==> src/rtl/stereo_matrix_decoder_if.sv <==
`default_nettype none
// ============================================================================
//  Module      : stereo_matrix_decoder_if
//  Description : Sample-side bundle for the stereo matrix decoder.
//                Carries the 48 kHz strobe, the sum/difference input pair,
//                the gain, the reconstructed LEFT/RIGHT pair and the status
//                flags (valid, busy, overrun).
//                  master : the block that supplies samples and reads results
//                  slave  : the decoder itself
//  Revision    : 1.0  initial release
// ============================================================================
interface stereo_matrix_decoder_if;

    logic               clken_48;   // one-cycle 48 kHz sample strobe
    logic signed [17:0] LpR;        // sum channel sample (L+R)
    logic signed [17:0] LmR;        // difference channel sample (L-R)
    logic        [3:0]  Kg;         // output gain, 8 = unity
    logic signed [17:0] LEFT;       // reconstructed left sample
    logic signed [17:0] RIGHT;      // reconstructed right sample
    logic               valid;      // one-cycle pulse when LEFT/RIGHT update
    logic               busy;       // a sample is in flight
    logic               overrun;    // sticky: strobe arrived while busy

    modport master (
        output clken_48, LpR, LmR, Kg,
        input  LEFT, RIGHT, valid, busy, overrun
    );

    modport slave (
        input  clken_48, LpR, LmR, Kg,
        output LEFT, RIGHT, valid, busy, overrun
    );

endinterface

`default_nettype wire

==> src/rtl/stereo_matrix_decoder.sv <==
`default_nettype none
// ============================================================================
//  Module      : stereo_matrix_decoder
//  Description : Stereo matrix decoder. On each 48 kHz strobe it captures a
//                sum (L+R) and difference (L-R) pair and reconstructs
//                LEFT = (LpR+LmR)*Kg/8 and RIGHT = (LpR-LmR)*Kg/8 using one
//                shared 4-cycle shift-add multiplier (left then right).
//                Result appears 9 cycles after the capture edge.
//
//  Ports       : clock          system clock
//                reset          synchronous, active-high reset
//                bus (slave)    clken_48, LpR, LmR, Kg      -> inputs
//                               LEFT, RIGHT, valid, busy,
//                               overrun                     <- outputs
//
//  Build macro : STEREO_DEC_SAT_EN
//                  defined   -> 21-bit results saturate to 18-bit range
//                  undefined -> 21-bit results wrap to their low 18 bits
//  Revision    : 1.0  initial release
// ============================================================================
module stereo_matrix_decoder (
    input  wire logic              clock,
    input  wire logic              reset,
    stereo_matrix_decoder_if.slave bus
);

    // ------------------------------------------------------------------
    // State encoding
    // ------------------------------------------------------------------
    localparam logic [1:0] c_IDLE  = 2'd0;
    localparam logic [1:0] c_MUL_L = 2'd1;
    localparam logic [1:0] c_MUL_R = 2'd2;
    localparam logic [1:0] c_OUT   = 2'd3;

    // Width of the stored per-channel result. With saturation the full
    // 21-bit scaled value is needed to detect overflow; with plain wrap only
    // the low 18 bits ever reach the outputs, so only those are kept.
`ifdef STEREO_DEC_SAT_EN
    localparam int c_RES_W = 21;
`else
    localparam int c_RES_W = 18;
`endif

    // ------------------------------------------------------------------
    // Declarations
    // ------------------------------------------------------------------
    logic [1:0]                r_state;
    logic [1:0]                w_next_state;

    logic                      w_busy;
    logic                      w_capture;
    logic                      w_mul;
    logic                      w_load_out;

    logic signed [18:0]        r_sum;
    logic signed [18:0]        r_diff;
    logic        [3:0]         r_gain;
    logic        [1:0]         r_bit_cnt;
    logic signed [23:0]        r_acc;
    logic signed [c_RES_W-1:0] r_res_l;
    logic signed [c_RES_W-1:0] r_res_r;

    logic signed [17:0]        r_left;
    logic signed [17:0]        r_right;
    logic                      r_valid;
    logic                      r_overrun;

    logic signed [18:0]        w_sum;
    logic signed [18:0]        w_diff;
    logic signed [18:0]        w_operand;
    logic signed [23:0]        w_addend;
    logic signed [23:0]        w_acc_next;
    logic                      w_last_bit;
    logic signed [c_RES_W-1:0] w_scaled;

    // ------------------------------------------------------------------
    // Narrowing of a stored result onto the 18-bit output range
    // ------------------------------------------------------------------
`ifdef STEREO_DEC_SAT_EN
    function automatic logic signed [17:0] f_narrow(input logic signed [20:0] v);
        logic signed [17:0] r;
        if (v > 21'sd131071) begin
            r = 18'sh1FFFF;
        end else if (v < -21'sd131072) begin
            r = 18'sh20000;
        end else begin
            r = v[17:0];
        end
        return r;
    endfunction
`else
    // Only the low 18 bits were kept, so wrap is already done.
    function automatic logic signed [17:0] f_narrow(input logic signed [17:0] v);
        return v;
    endfunction
`endif

    // ------------------------------------------------------------------
    // FSM: state register
    // ------------------------------------------------------------------
    always_ff @(posedge clock) begin
        if (reset) begin
            r_state <= c_IDLE;
        end else begin
            r_state <= w_next_state;
        end
    end

    // ------------------------------------------------------------------
    // FSM: next-state logic
    // ------------------------------------------------------------------
    always_comb begin
        w_next_state = r_state;
        case (r_state)
            c_IDLE: begin
                if (bus.clken_48) begin
                    w_next_state = c_MUL_L;
                end
            end
            c_MUL_L: begin
                if (w_last_bit) begin
                    w_next_state = c_MUL_R;
                end
            end
            c_MUL_R: begin
                if (w_last_bit) begin
                    w_next_state = c_OUT;
                end
            end
            c_OUT: begin
                w_next_state = c_IDLE;
            end
            default: begin
                w_next_state = c_IDLE;
            end
        endcase
    end

    // ------------------------------------------------------------------
    // FSM: output decode
    // ------------------------------------------------------------------
    always_comb begin
        w_busy     = 1'b0;
        w_capture  = 1'b0;
        w_mul      = 1'b0;
        w_load_out = 1'b0;
        case (r_state)
            c_IDLE: begin
                w_capture = bus.clken_48;
            end
            c_MUL_L, c_MUL_R: begin
                w_busy = 1'b1;
                w_mul  = 1'b1;
            end
            c_OUT: begin
                w_busy     = 1'b1;
                w_load_out = 1'b1;
            end
            default: begin
                w_busy = 1'b0;
            end
        endcase
    end

    // ------------------------------------------------------------------
    // Datapath combinational
    // ------------------------------------------------------------------
    // 19-bit sum/difference of two 18-bit signed values is always exact.
    assign w_sum  = {bus.LpR[17], bus.LpR} + {bus.LmR[17], bus.LmR};
    assign w_diff = {bus.LpR[17], bus.LpR} - {bus.LmR[17], bus.LmR};

    // MUL_L multiplies the sum, MUL_R the difference.
    assign w_operand  = (r_state == c_MUL_R) ? r_diff : r_sum;
    assign w_addend   = {{5{w_operand[18]}}, w_operand} << r_bit_cnt;
    assign w_acc_next = r_acc + (r_gain[r_bit_cnt] ? w_addend : 24'sd0);
    assign w_last_bit = (r_bit_cnt == 2'd3);

    // Dropping the low three bits of the two's-complement accumulator is an
    // arithmetic shift right by 3, i.e. division by 8 rounded toward -inf.
    assign w_scaled   = w_acc_next[c_RES_W+2:3];

    // ------------------------------------------------------------------
    // Datapath registers
    // ------------------------------------------------------------------
    always_ff @(posedge clock) begin
        if (reset) begin
            r_sum     <= '0;
            r_diff    <= '0;
            r_gain    <= '0;
            r_bit_cnt <= '0;
            r_acc     <= '0;
            r_res_l   <= '0;
            r_res_r   <= '0;
            r_left    <= '0;
            r_right   <= '0;
            r_valid   <= 1'b0;
            r_overrun <= 1'b0;
        end else begin
            r_valid <= 1'b0;

            // A strobe during any non-idle state (OUT included) is dropped
            // and remembered until reset.
            if (bus.clken_48 && w_busy) begin
                r_overrun <= 1'b1;
            end

            if (w_capture) begin
                r_sum     <= w_sum;
                r_diff    <= w_diff;
                r_gain    <= bus.Kg;
                r_acc     <= '0;
                r_bit_cnt <= '0;
            end

            if (w_mul) begin
                // Counter wraps 3 -> 0, ready for the next channel.
                r_bit_cnt <= r_bit_cnt + 2'd1;
                if (w_last_bit) begin
                    r_acc <= '0;
                    if (r_state == c_MUL_L) begin
                        r_res_l <= w_scaled;
                    end else begin
                        r_res_r <= w_scaled;
                    end
                end else begin
                    r_acc <= w_acc_next;
                end
            end

            if (w_load_out) begin
                r_left  <= f_narrow(r_res_l);
                r_right <= f_narrow(r_res_r);
                r_valid <= 1'b1;
            end
        end
    end

    // ------------------------------------------------------------------
    // Outputs
    // ------------------------------------------------------------------
    assign bus.LEFT    = r_left;
    assign bus.RIGHT   = r_right;
    assign bus.valid   = r_valid;
    assign bus.busy    = w_busy;
    assign bus.overrun = r_overrun;

endmodule

`default_nettype wire

==> src/flat_wrapper.sv <==
// flat-port wrapper written by rule: the top's interface ports become plain ports
module stereo_matrix_decoder_flat 
  (clock, reset, bus_clken_48, bus_LpR, bus_LmR, bus_Kg, bus_LEFT, bus_RIGHT, bus_valid, bus_busy, bus_overrun);
  stereo_matrix_decoder_if bus_i ();
  input  wire logic clock;
  input  wire logic reset;
  input wire logic [$bits(bus_i.clken_48)-1:0] bus_clken_48;
  input wire logic [$bits(bus_i.LpR)-1:0] bus_LpR;
  input wire logic [$bits(bus_i.LmR)-1:0] bus_LmR;
  input wire logic [$bits(bus_i.Kg)-1:0] bus_Kg;
  output wire logic [$bits(bus_i.LEFT)-1:0] bus_LEFT;
  output wire logic [$bits(bus_i.RIGHT)-1:0] bus_RIGHT;
  output wire logic [$bits(bus_i.valid)-1:0] bus_valid;
  output wire logic [$bits(bus_i.busy)-1:0] bus_busy;
  output wire logic [$bits(bus_i.overrun)-1:0] bus_overrun;
  assign bus_i.clken_48 = bus_clken_48;
  assign bus_i.LpR = bus_LpR;
  assign bus_i.LmR = bus_LmR;
  assign bus_i.Kg = bus_Kg;
  assign bus_LEFT = bus_i.LEFT;
  assign bus_RIGHT = bus_i.RIGHT;
  assign bus_valid = bus_i.valid;
  assign bus_busy = bus_i.busy;
  assign bus_overrun = bus_i.overrun;
  stereo_matrix_decoder u_core (.clock(clock), .reset(reset), .bus(bus_i));
endmodule
==> config.mk <==
export PLATFORM = asap7
export DESIGN_NAME = stereo_matrix_decoder_flat
export DESIGN_NICKNAME = d
export VERILOG_FILES = /design/src/rtl/stereo_matrix_decoder_if.sv /design/src/rtl/stereo_matrix_decoder.sv /design/src/flat_wrapper.sv
export SDC_FILE = /design/constraint.sdc
export NUM_CORES = 1
export LEC_CHECK = 0
export BUFFER_PORTS_ARGS = -buffer_cell BUFx2_ASAP7_75t_R
export CORE_AREA = 1 1 16.9 17.1
export CORNER = TC
export CTS_CLUSTER_SIZE = 12
export DETAILED_ROUTE_END_ITERATION = 10
export DIE_AREA = 0 0 17.9 18.1
export PLACE_DENSITY_LB_ADDON = 0.1
export RECOVER_POWER = 100
export SYNTH_ARGS = -nofsm -noshare
export SYNTH_HDL_FRONTEND = slang
export SYNTH_SLANG_ARGS = --single-unit
==> constraint.sdc <==
# times in ps, capacitances in fF
create_clock -name clock -period 960 [get_ports clock]
set_input_delay 144 -clock clock [delete_from_list [all_inputs] [get_ports clock]]
set_output_delay 144 -clock clock [all_outputs]
set_load 3 [all_outputs]
==> results of run 1 <==
==> power by group through the flow <==
stage / Combinational (W) / Clock, W / Sequential [W]
2_1_floorplan: 0.0000974 / 0 / 0.000191
3_3_place_gp: 0.000107 / 0 / 0.000192
3_5_place_dp: 0.000107 / 0 / 0.000192
4_1_cts: 0.000108 / 0.000189 / 0.000186
5_1_grt: 0.000113 / 0.000194 / 0.000186
6_report: 0.000108 / 0.000188 / 0.000186
==> synth_stat cells (12+ instances only) <==
cell type,n
DFFHQNx1,140
INVx1,131
NAND2x1,131
OA211x2,114
OR3x1,68
BUFx2,67
OA21x2,52
AND2x2,48
AND3x1,48
AO21x1,43
XNOR2x2,43
NOR2x1,37
OR2x2,33
MAJx2,30
OAI21x1,25
OR4x1,23
AND4x1,19
AOI21x1,18
NOR3x1,15
XOR2x2,15
AO221x1,14
AO32x1,12
==> critical path: cells and delay by family, from the launching register on <==
family          cells  cell delay [ps]
compound gates      5              224
buf+inv             1               96
simple gates        5              227
flops               1              134
==> final cells by class <==
type	instances	area (um^2)
clock buffer	18	3.81
clock inverter	14	3.22
fill	1362	92.0
inverter	133	5.88
multi-input combinational	867	96.6
sequential	140	40.8
tap	118	3.44
timing repair buffer	86	6.31
==> stage by stage <==
stage	area [um^2]	setup WS (ps)	std cells	hold slack, ps	total power (W)
2_1_floorplan	150	300	1219	63.8	0.000288
3_3_place_gp	153	256	1344	66.0	0.000299
3_5_place_dp	153	251	1344	65.7	0.000300
4_1_cts	160	264	1376	66.2	0.000483
5_1_grt	160	231	1376	68.6	0.000493
6_report	160	255	1376	65.9	0.000481
==> final timing paths <==
check,start,to,slack [ps],depth (start not counted)
max reg2reg,u_core.r_bit_cnt[1],u_core.r_res_r[17],255,11
min,u_core.r_res_l[13],u_core.r_res_l[13],66,2
max,u_core.r_bit_cnt[1],u_core.r_res_r[17],255,11
min reg2reg,u_core.r_res_l[13],u_core.r_res_l[13],66,2
==> logic make-up (layout without fill, tap and decap cells) <==
| logic type | after synthesis | count (layout) |
|---|---|---|
| buffers and inverters | 212 | 251 |
| DFF | 140 | 140 |
| adders and majority gates | 36 | 36 |
| AOI/OAI and AO/OA | 339 | 339 |
| xor gates and xnor gates | 59 | 59 |
| and+or+nand+nor | 433 | 433 |
==> state kept, by name, indices dropped and copies added (netlist names) <==
signal	cells
u_core.r_acc	21
u_core.r_diff	19
u_core.bus.LEFT	18
u_core.bus.RIGHT	18
u_core.r_res_l	18
u_core.r_res_r	18
u_core.r_sum	18
u_core.r_gain	4
u_core.r_bit_cnt	2
u_core.r_state	2
u_core.bus.overrun	1
u_core.bus.valid	1
==> per-layer routing <==
metal / vias to the layer above / global-route usage
M1: 4341 / -
M2: 6040 / 0.254
M3: 491 / 0.234
M6: 0 / 0
M7: - / 0
M5: 0 / 0.0256
M4: 74 / 0.0241
==> results.yml, run 1 <==
floorplanning:
  starting_utilization_of_the_core_area: 0.594
  fp.dieArea_um2: 324
  row_count: 59
  chipHeight_um: 18.1
  floorplan.core_area_um2: 252
  top_level_ports: 82
  die_width_um: 17.9
logic_synthesis:
  synth-simple-area-share: 0.269
  yosys_register_bits: 140
  yosys-top-cells-area: "DFFHQNx1 27%, OA211x2 8.9%, NAND2x1 7.7%"
  synth_fp_nets: 1268
  largest_family_of_logic_cells_by_synthesized_area: "compound AO/OA/AOI/OAI gates"
  async_reset_ff_frac: 0
  ys_dominant_reg_cell: "DFFHQNx1"
  yosys_warnings: 1
  postSynthAreaPerCell_um2: 0.123
  synth_area_um2: 150
  syn-instance-count: 1219
  ys_types: 44
  synth_largest_type_area_fraction: 0.273
  post_synth_xor_area_fraction: 0.0633
  seq_area_frac_synth: 0.273
  synth_compound_area_frac: 0.278
  yosys.area.top_type: "DFFHQNx1"
  post_synth_fa_ha_maj_area_fraction: 0.0345
timing:
  finalWorstPathRequiredPeriod_ps: 705
  worst_clock_skew_ps: 6.05
  slew_viol_final: 71
  layout_worst_path_cycle_share: 0.734
  setup_tns_ps: 0
  max_slew_margin: -0.303
  final_setup_vio_count: 0
  fmax_mhz: 1420
  worst_slew_pin_slew_ps: 417
  final_hold_viol_count: 0
  rsz_0062_raised_after_global_routing: "false"
drt:
  avgViaCountPerCell: 7.95
  route.vias.total: 10946
  detailedRoute.firstPassIterationCount: 4
  final_antenna_net_count: 0
  drc_errors: 0
  finalWirelength_mm: 2.99
  m2_routed_length_mm: 1.18
  topRoutingLayerUsed: "M5"
  wire_per_inst_um: 2.18
  m4_length_um: 210
  m3_length_mm: 1.53
  drt_iter0_markers: 255
setup_path:
  crit_path_cell_trace: "INVx1 > OA211x2 > NOR2x1 > AO21x1 > NOR3x1 > OR2x2 > OR4x1 > OA21x2 > OA211x2 > OR4x1 > OAI21x1"
  slowest_stage: "DFFHQNx1"
  worstPathRequired_ps: 1029
  critical_path.startpoint_type: "flip-flop"
  cp_data_arrival_time_ps: 774
  critPathMaxFanout: 24
  setup_cp_type: "reg2reg"
  max_stage_delay_ps: 134
  cp-end-kind: "flip-flop"
final_layout:
  area_delta_synth_final_pct: 6.86
  finish.net_count: 1294
  finalCoreUtilization: 0.635
  antenna_cells: 0
  drive_gt1_frac: 0.378
  layout.cells.most_common_list: "140 x DFFHQNx1, 132 x INVx1, 131 x NAND2x1"
  mostFrequentLayoutCell: "DFFHQNx1"
cts:
  worstSkewPairLatency_ps: 86
  cts_resizes: 0
  cts_inserted_buffers: 17
  tritoncts_num_sinks: 140
  worst_setup_hold_path_clk_slew_ps: 19
  cts_post_setup_buffers_inserted: 0
  ctsRootBufferMaster: "BUFx4"
  hold_buffers: 0
  clock_tree.htree_level_count: 4
  tritoncts_clock_tree: "built"
  cts-root-to-sink-buffers: 2
power:
  power.share.combinational: 0.224
  netSwitchingFraction: 0.319
  power_density_mw_per_mm2: 3010
  pwr-share-seq: 0.386
  leakagePower_nw: 144
  clock_power_share: 0.390
  vdd_ir_drop_max_v: 0.00152
  internal_power_w: 0.000328
  net-switching-power_w: 0.000154
grt:
  grt_max_degree: 71
  grt-ovfl-total: 0
  first_pass_grt_wire_length_mm: 4.76
  tot_gr_track_use: 0.111
  grt_pass1_vias: 9825
run_status:
  violations: "max-slew violations"
  status: "complete, but fails checks"
placed_design:
  dp_hpwl_mm: 2.25
  gp_congestion: 0.609
  buffer_ports.inserted: 81
flow_run:
  drv_cap: 0
worst_hold_path:
  hold_path_class: "reg2reg"
No activity file was read; power rests on OpenSTA's default activity.
==> run 2, diff against run 1 <==
CORE_AREA = 1 1 17.5 17.7   (was 1 1 16.9 17.1)
DIE_AREA = 0 0 18.5 18.7   (was 0 0 17.9 18.1)
clock period = 640 ps   (was 960 ps; I/O delays follow)
==> results.yml, run 2 (synthesis results as in run 1) <==
final_layout:
  final_cell_area_um2: 161
  largestRegisters: "u_core.r_acc (21), u_core.r_diff (19)"
  drive_gt1_frac: 0.386
  antenna_cells: 0
  largest_register_ffs: 21
  mostFrequentLayoutCell: "DFFHQNx1"
  finish.net_count: 1307
  layout.cells.most_common_list: "140 x DFFHQNx1, 131 x NAND2x1, 130 x INVx1"
  area_delta_synth_final_pct: 7.82
  finish.cell_count_without_fillers: 1393
  regMostFlops: "u_core.r_acc"
cts:
  tritoncts_num_sinks: 140
  tritoncts_clock_tree: "built"
  ctsRootBufferMaster: "BUFx4"
  cts_post_setup_buffers_inserted: 0
  worst_setup_hold_path_clk_slew_ps: 18
  cts_inserted_buffers: 17
  cts-root-to-sink-buffers: 2
  clock_tree.htree_level_count: 4
  hold_buffers: 0
  worstSkewPairLatency_ps: 88
  cts_resizes: 0
run_status:
  status: "complete, no violations"
drt:
  drc_errors: 0
  route.vias.total: 10959
  wire_per_inst_um: 2.14
  drt_iter0_markers: 330
  detailedRoute.firstPassIterationCount: 4
  final_antenna_net_count: 0
  finalWirelength_mm: 2.98
  avgViaCountPerCell: 7.87
power:
  vdd_ir_drop_max_v: 0.00258
  leakagePower_nw: 147
  power.total_w: 0.000738
  power_density_mw_per_mm2: 4570
grt:
  grt_max_degree: 83
  grt-ovfl-total: 0
  tot_gr_track_use: 0.104
  grt_pass1_vias: 9982
  first_pass_grt_wire_length_mm: 4.81
timing:
  final_hold_viol_count: 0
  rsz_0062_raised_after_global_routing: "false"
  slew_viol_final: 0
  final_setup_vio_count: 0
  fmax_mhz: 1650
  worst_clock_skew_ps: 9.45
  worst_slew_pin_slew_ps: 225
  finalWorstPathRequiredPeriod_ps: 604
  setup_tns_ps: 0
  max_slew_margin: 0.295
  layout_worst_path_cycle_share: 0.944
setup_path:
  critical_path.startpoint_type: "flip-flop"
  cp_data_arrival_time_ps: 682
  critPathMaxFanout: 17
  worstPathRequired_ps: 718
  cp-end-kind: "flip-flop"
  setup_cp_type: "reg2reg"
worst_hold_path:
  hold_path_class: "in2reg"
placed_design:
  buffer_ports.inserted: 81
  dp_hpwl_mm: 2.26
  detailed_place.area_um2: 154
  dpl.cell_count: 1361
  gp_congestion: 0.606
floorplanning:
  chipHeight_um: 18.7
  die_width_um: 18.5
  floorplan.core_area_um2: 271
  top_level_ports: 82
  row_count: 61
  fp.dieArea_um2: 346
  starting_utilization_of_the_core_area: 0.552
flow_run:
  drv_cap: 0
run 2: cell count changes in the layout (fill, tap and decap cells not counted), moves of 2 or more:
cell	before	now
BUFx2	83	89
BUFx3	3	9
INVx1	132	130
INVx5	1	3
run 2: worst paths after layout:
kind	to	from	depth (start not counted)	slack, ps
setup / recovery	u_core.r_acc[15]	u_core.r_bit_cnt[0]	11	36
hold / removal	u_core.r_gain[2]	bus_Kg[2]	2	43
setup reg to reg	u_core.r_acc[15]	u_core.r_bit_cnt[0]	11	36
hold reg to reg	u_core.r_res_r[17]	u_core.r_res_r[17]	2	65
run 2: final cells by class:
type | instances | area, um^2
fill | 1498 | 110
multi-input combinational | 867 | 96.6
sequential | 140 | 40.8
timing repair buffer | 99 | 7.42
inverter | 133 | 5.92
clock buffer | 20 | 4.45
tap | 122 | 3.56
clock inverter | 12 | 2.74
run 2: routing by layer:
layer  vias up  routed length [um]  GRT usage
M1        4367                   -          -
M2        5999                1210      0.245
M3         521                1500      0.216
M4          72                 210     0.0241
M5           0                  56     0.0204
M6           0                   0          0
M7           -                   0          0
run 2: metrics by stage:
step	setup slack, ps	utilization	hold slack (ps)
after floorplan	28.4	-	63.8
after global placement	-9.06	0.569	65.4
after detailed placement	-12.0	0.569	65.4
after CTS	56.9	0.596	40.8
after global routing	18.9	0.595	37.8
final	35.5	0.595	42.6
run 2: critical path, cell delays in order (launching register included):
cell,delay [ps]
DFFHQNx1,108
INVx1,67
BUFx2,59
OR3x1,46
OA211x2,42
OR4x1,53
AND4x2,28
AO221x1,33
AO22x1,39
OA21x2,37
OR3x1,36
AO33x2,43
run 2: where the power goes:
part,switching (W),internal (W)
clock network,0.000133,0.000162
registers,0.00000744,0.000271
logic,0.0000854,0.0000778
==> run 3, diff against run 2 <==
CORE_AREA = 1 1 16.9 17.1   (was 1 1 17.5 17.7)
DIE_AREA = 0 0 17.9 18.1   (was 0 0 18.5 18.7)
clock period = 630 ps   (was 640 ps; I/O delays follow)
==> results.yml, run 3 (synthesis results as in run 1) <==
power:
  net-switching-power_w: 0.000243
  power_density_mw_per_mm2: 4530
  internal_power_w: 0.000488
  pwr-share-seq: 0.387
  clock_power_share: 0.385
  power.total_w: 0.000731
  netSwitchingFraction: 0.332
  power.share.combinational: 0.228
  vdd_ir_drop_max_v: 0.00229
  leakagePower_nw: 146
setup_path:
  critical_path.startpoint_type: "flip-flop"
  critPathMaxFanout: 20
  cp-end-kind: "flip-flop"
  worst-r2r-cell-count: 11
  worstPathRequired_ps: 709
  r2r_slack_ps: 46
  timing.critical_path.from: "u_core.r_state[0]"
  critical_path.reg2reg.startpoint: "u_core.r_state[0]"
  cp_data_arrival_time_ps: 663
  setup_cp_type: "reg2reg"
  critical_path_sink: "u_core.r_acc[15]"
  reg2reg_to: "u_core.r_acc[15]"
cts:
  worst_setup_hold_path_clk_slew_ps: 19
  cts_resizes: 0
  ctsRootBufferMaster: "BUFx4"
  cts_post_setup_buffers_inserted: 0
  cts-root-to-sink-buffers: 2
  tritoncts_clock_tree: "built"
  tritoncts_num_sinks: 140
  hold_buffers: 0
  worstSkewPairLatency_ps: 87
  cts_inserted_buffers: 17
  clock_tree.htree_level_count: 4
grt:
  tot_gr_track_use: 0.112
  grt_max_degree: 64
  grt-ovfl-total: 0
  grt_pass1_vias: 10043
  first_pass_grt_wire_length_mm: 4.83
timing:
  final_setup_vio_count: 0
  finalWorstPathRequiredPeriod_ps: 584
  worst_slew_pin_slew_ps: 309
  fmax_mhz: 1710
  rsz_0062_raised_after_global_routing: "false"
  final_hold_viol_count: 0
  max_slew_margin: 0.0353
  hold-worst-slack_ps: 39.9
  layout_worst_path_cycle_share: 0.927
  worst_clock_skew_ps: 6.26
  slew_viol_final: 0
floorplanning:
  row_count: 59
  top_level_ports: 82
  floorplan.core_area_um2: 252
  fp.dieArea_um2: 324
  starting_utilization_of_the_core_area: 0.594
  die_width_um: 17.9
  chipHeight_um: 18.1
final_layout:
  num-fill-cells: 1379
  finish.net_count: 1311
  largestRegisters: "u_core.r_acc (21), u_core.r_diff (19)"
  area_delta_synth_final_pct: 7.86
  regMostFlops: "u_core.r_acc"
  mostFrequentLayoutCell: "DFFHQNx1"
  largest_register_ffs: 21
  antenna_cells: 0
  layout.cells.most_common_list: "140 x DFFHQNx1, 132 x INVx1, 131 x NAND2x1"
  drive_gt1_frac: 0.386
placed_design:
  gp_congestion: 0.632
  dp_hpwl_mm: 2.27
  buffer_ports.inserted: 81
drt:
  final_antenna_net_count: 0
  detailedRoute.firstPassIterationCount: 6
  drt_iter0_markers: 251
  drc_errors: 0
  route.vias.total: 11000
  avgViaCountPerCell: 7.90
  wire_per_inst_um: 2.16
  finalWirelength_mm: 3.01
run_status:
  status: "complete, no violations"
worst_hold_path:
  hold_path_class: "in2reg"
flow_run:
  drv_cap: 0
[run 3: metrics by stage]
stage               utilization  setup WS, ps  TNS, ps  cell area, um^2  instances
floorplan                     -          19.9        0              150       1219
global placement          0.614         -12.1    -12.1              155       1361
detailed placement        0.614         -16.6    -16.6              155       1361
CTS                       0.642          72.4        0              162       1393
global route              0.641          30.1        0              162       1393
finish                    0.641          45.8        0              162       1393
[run 3: worst min path at each step]
stage	end	cells past startpoint	slack (ps)	startpoint
after floorplan	u_core.r_res_l[13]	2	64	u_core.r_res_l[13]
after global placement	u_core.r_res_l[17]	2	66	u_core.r_res_l[17]
after detailed placement	u_core.r_res_l[17]	2	66	u_core.r_res_l[17]
after CTS	u_core.r_gain[0]	2	38	bus_Kg[0]
after global routing	u_core.r_gain[3]	2	35	bus_Kg[3]
final	u_core.r_gain[3]	2	40	bus_Kg[3]
[run 3: cell type report]
type	instances	area [um^2]	share of cell area
timing repair buffer	103	7.76	0.0480
sequential	140	40.8	0.253
tap	118	3.44	0.0213
inverter	133	5.83	0.0361
multi-input combinational	867	96.6	0.598
clock buffer	17	3.37	0.0209
clock inverter	15	3.75	0.0232
[run 3: metal layers]
| layer | global-route usage | share of wire | wire length, um | vias to the layer above |
|---|---|---|---|---|
| M7 | 0.00159 | 0.0010 | 3 | - |
| M6 | 0 | 0.00033 | 1 | 2 |
| M5 | 0.0271 | 0.024 | 72 | 2 |
| M4 | 0.0220 | 0.075 | 227 | 83 |
| M3 | 0.239 | 0.51 | 1530 | 573 |
| M2 | 0.256 | 0.39 | 1180 | 5964 |
| M1 | - | - | - | 4376 |
[run 3: power groups by stage]
stage	Clock, W	Sequential, W	Combinational (W)
6_report	0.000282	0.000283	0.000167
5_1_grt	0.000291	0.000283	0.000174
4_1_cts	0.000283	0.000283	0.000168
3_5_place_dp	0	0.000293	0.000167
3_3_place_gp	0	0.000293	0.000166
2_1_floorplan	0	0.000291	0.000148
[run 3: critical path: stages (launching register included)]
cell and delay, ps:
DFFHQNx1 92, INVx1 82, OA21x2 45, OR3x1 38
OA211x2 42, OR4x1 53, AND4x2 29, AO221x1 33
AO22x1 40, OA21x2 37, OR3x1 37, AO33x2 43
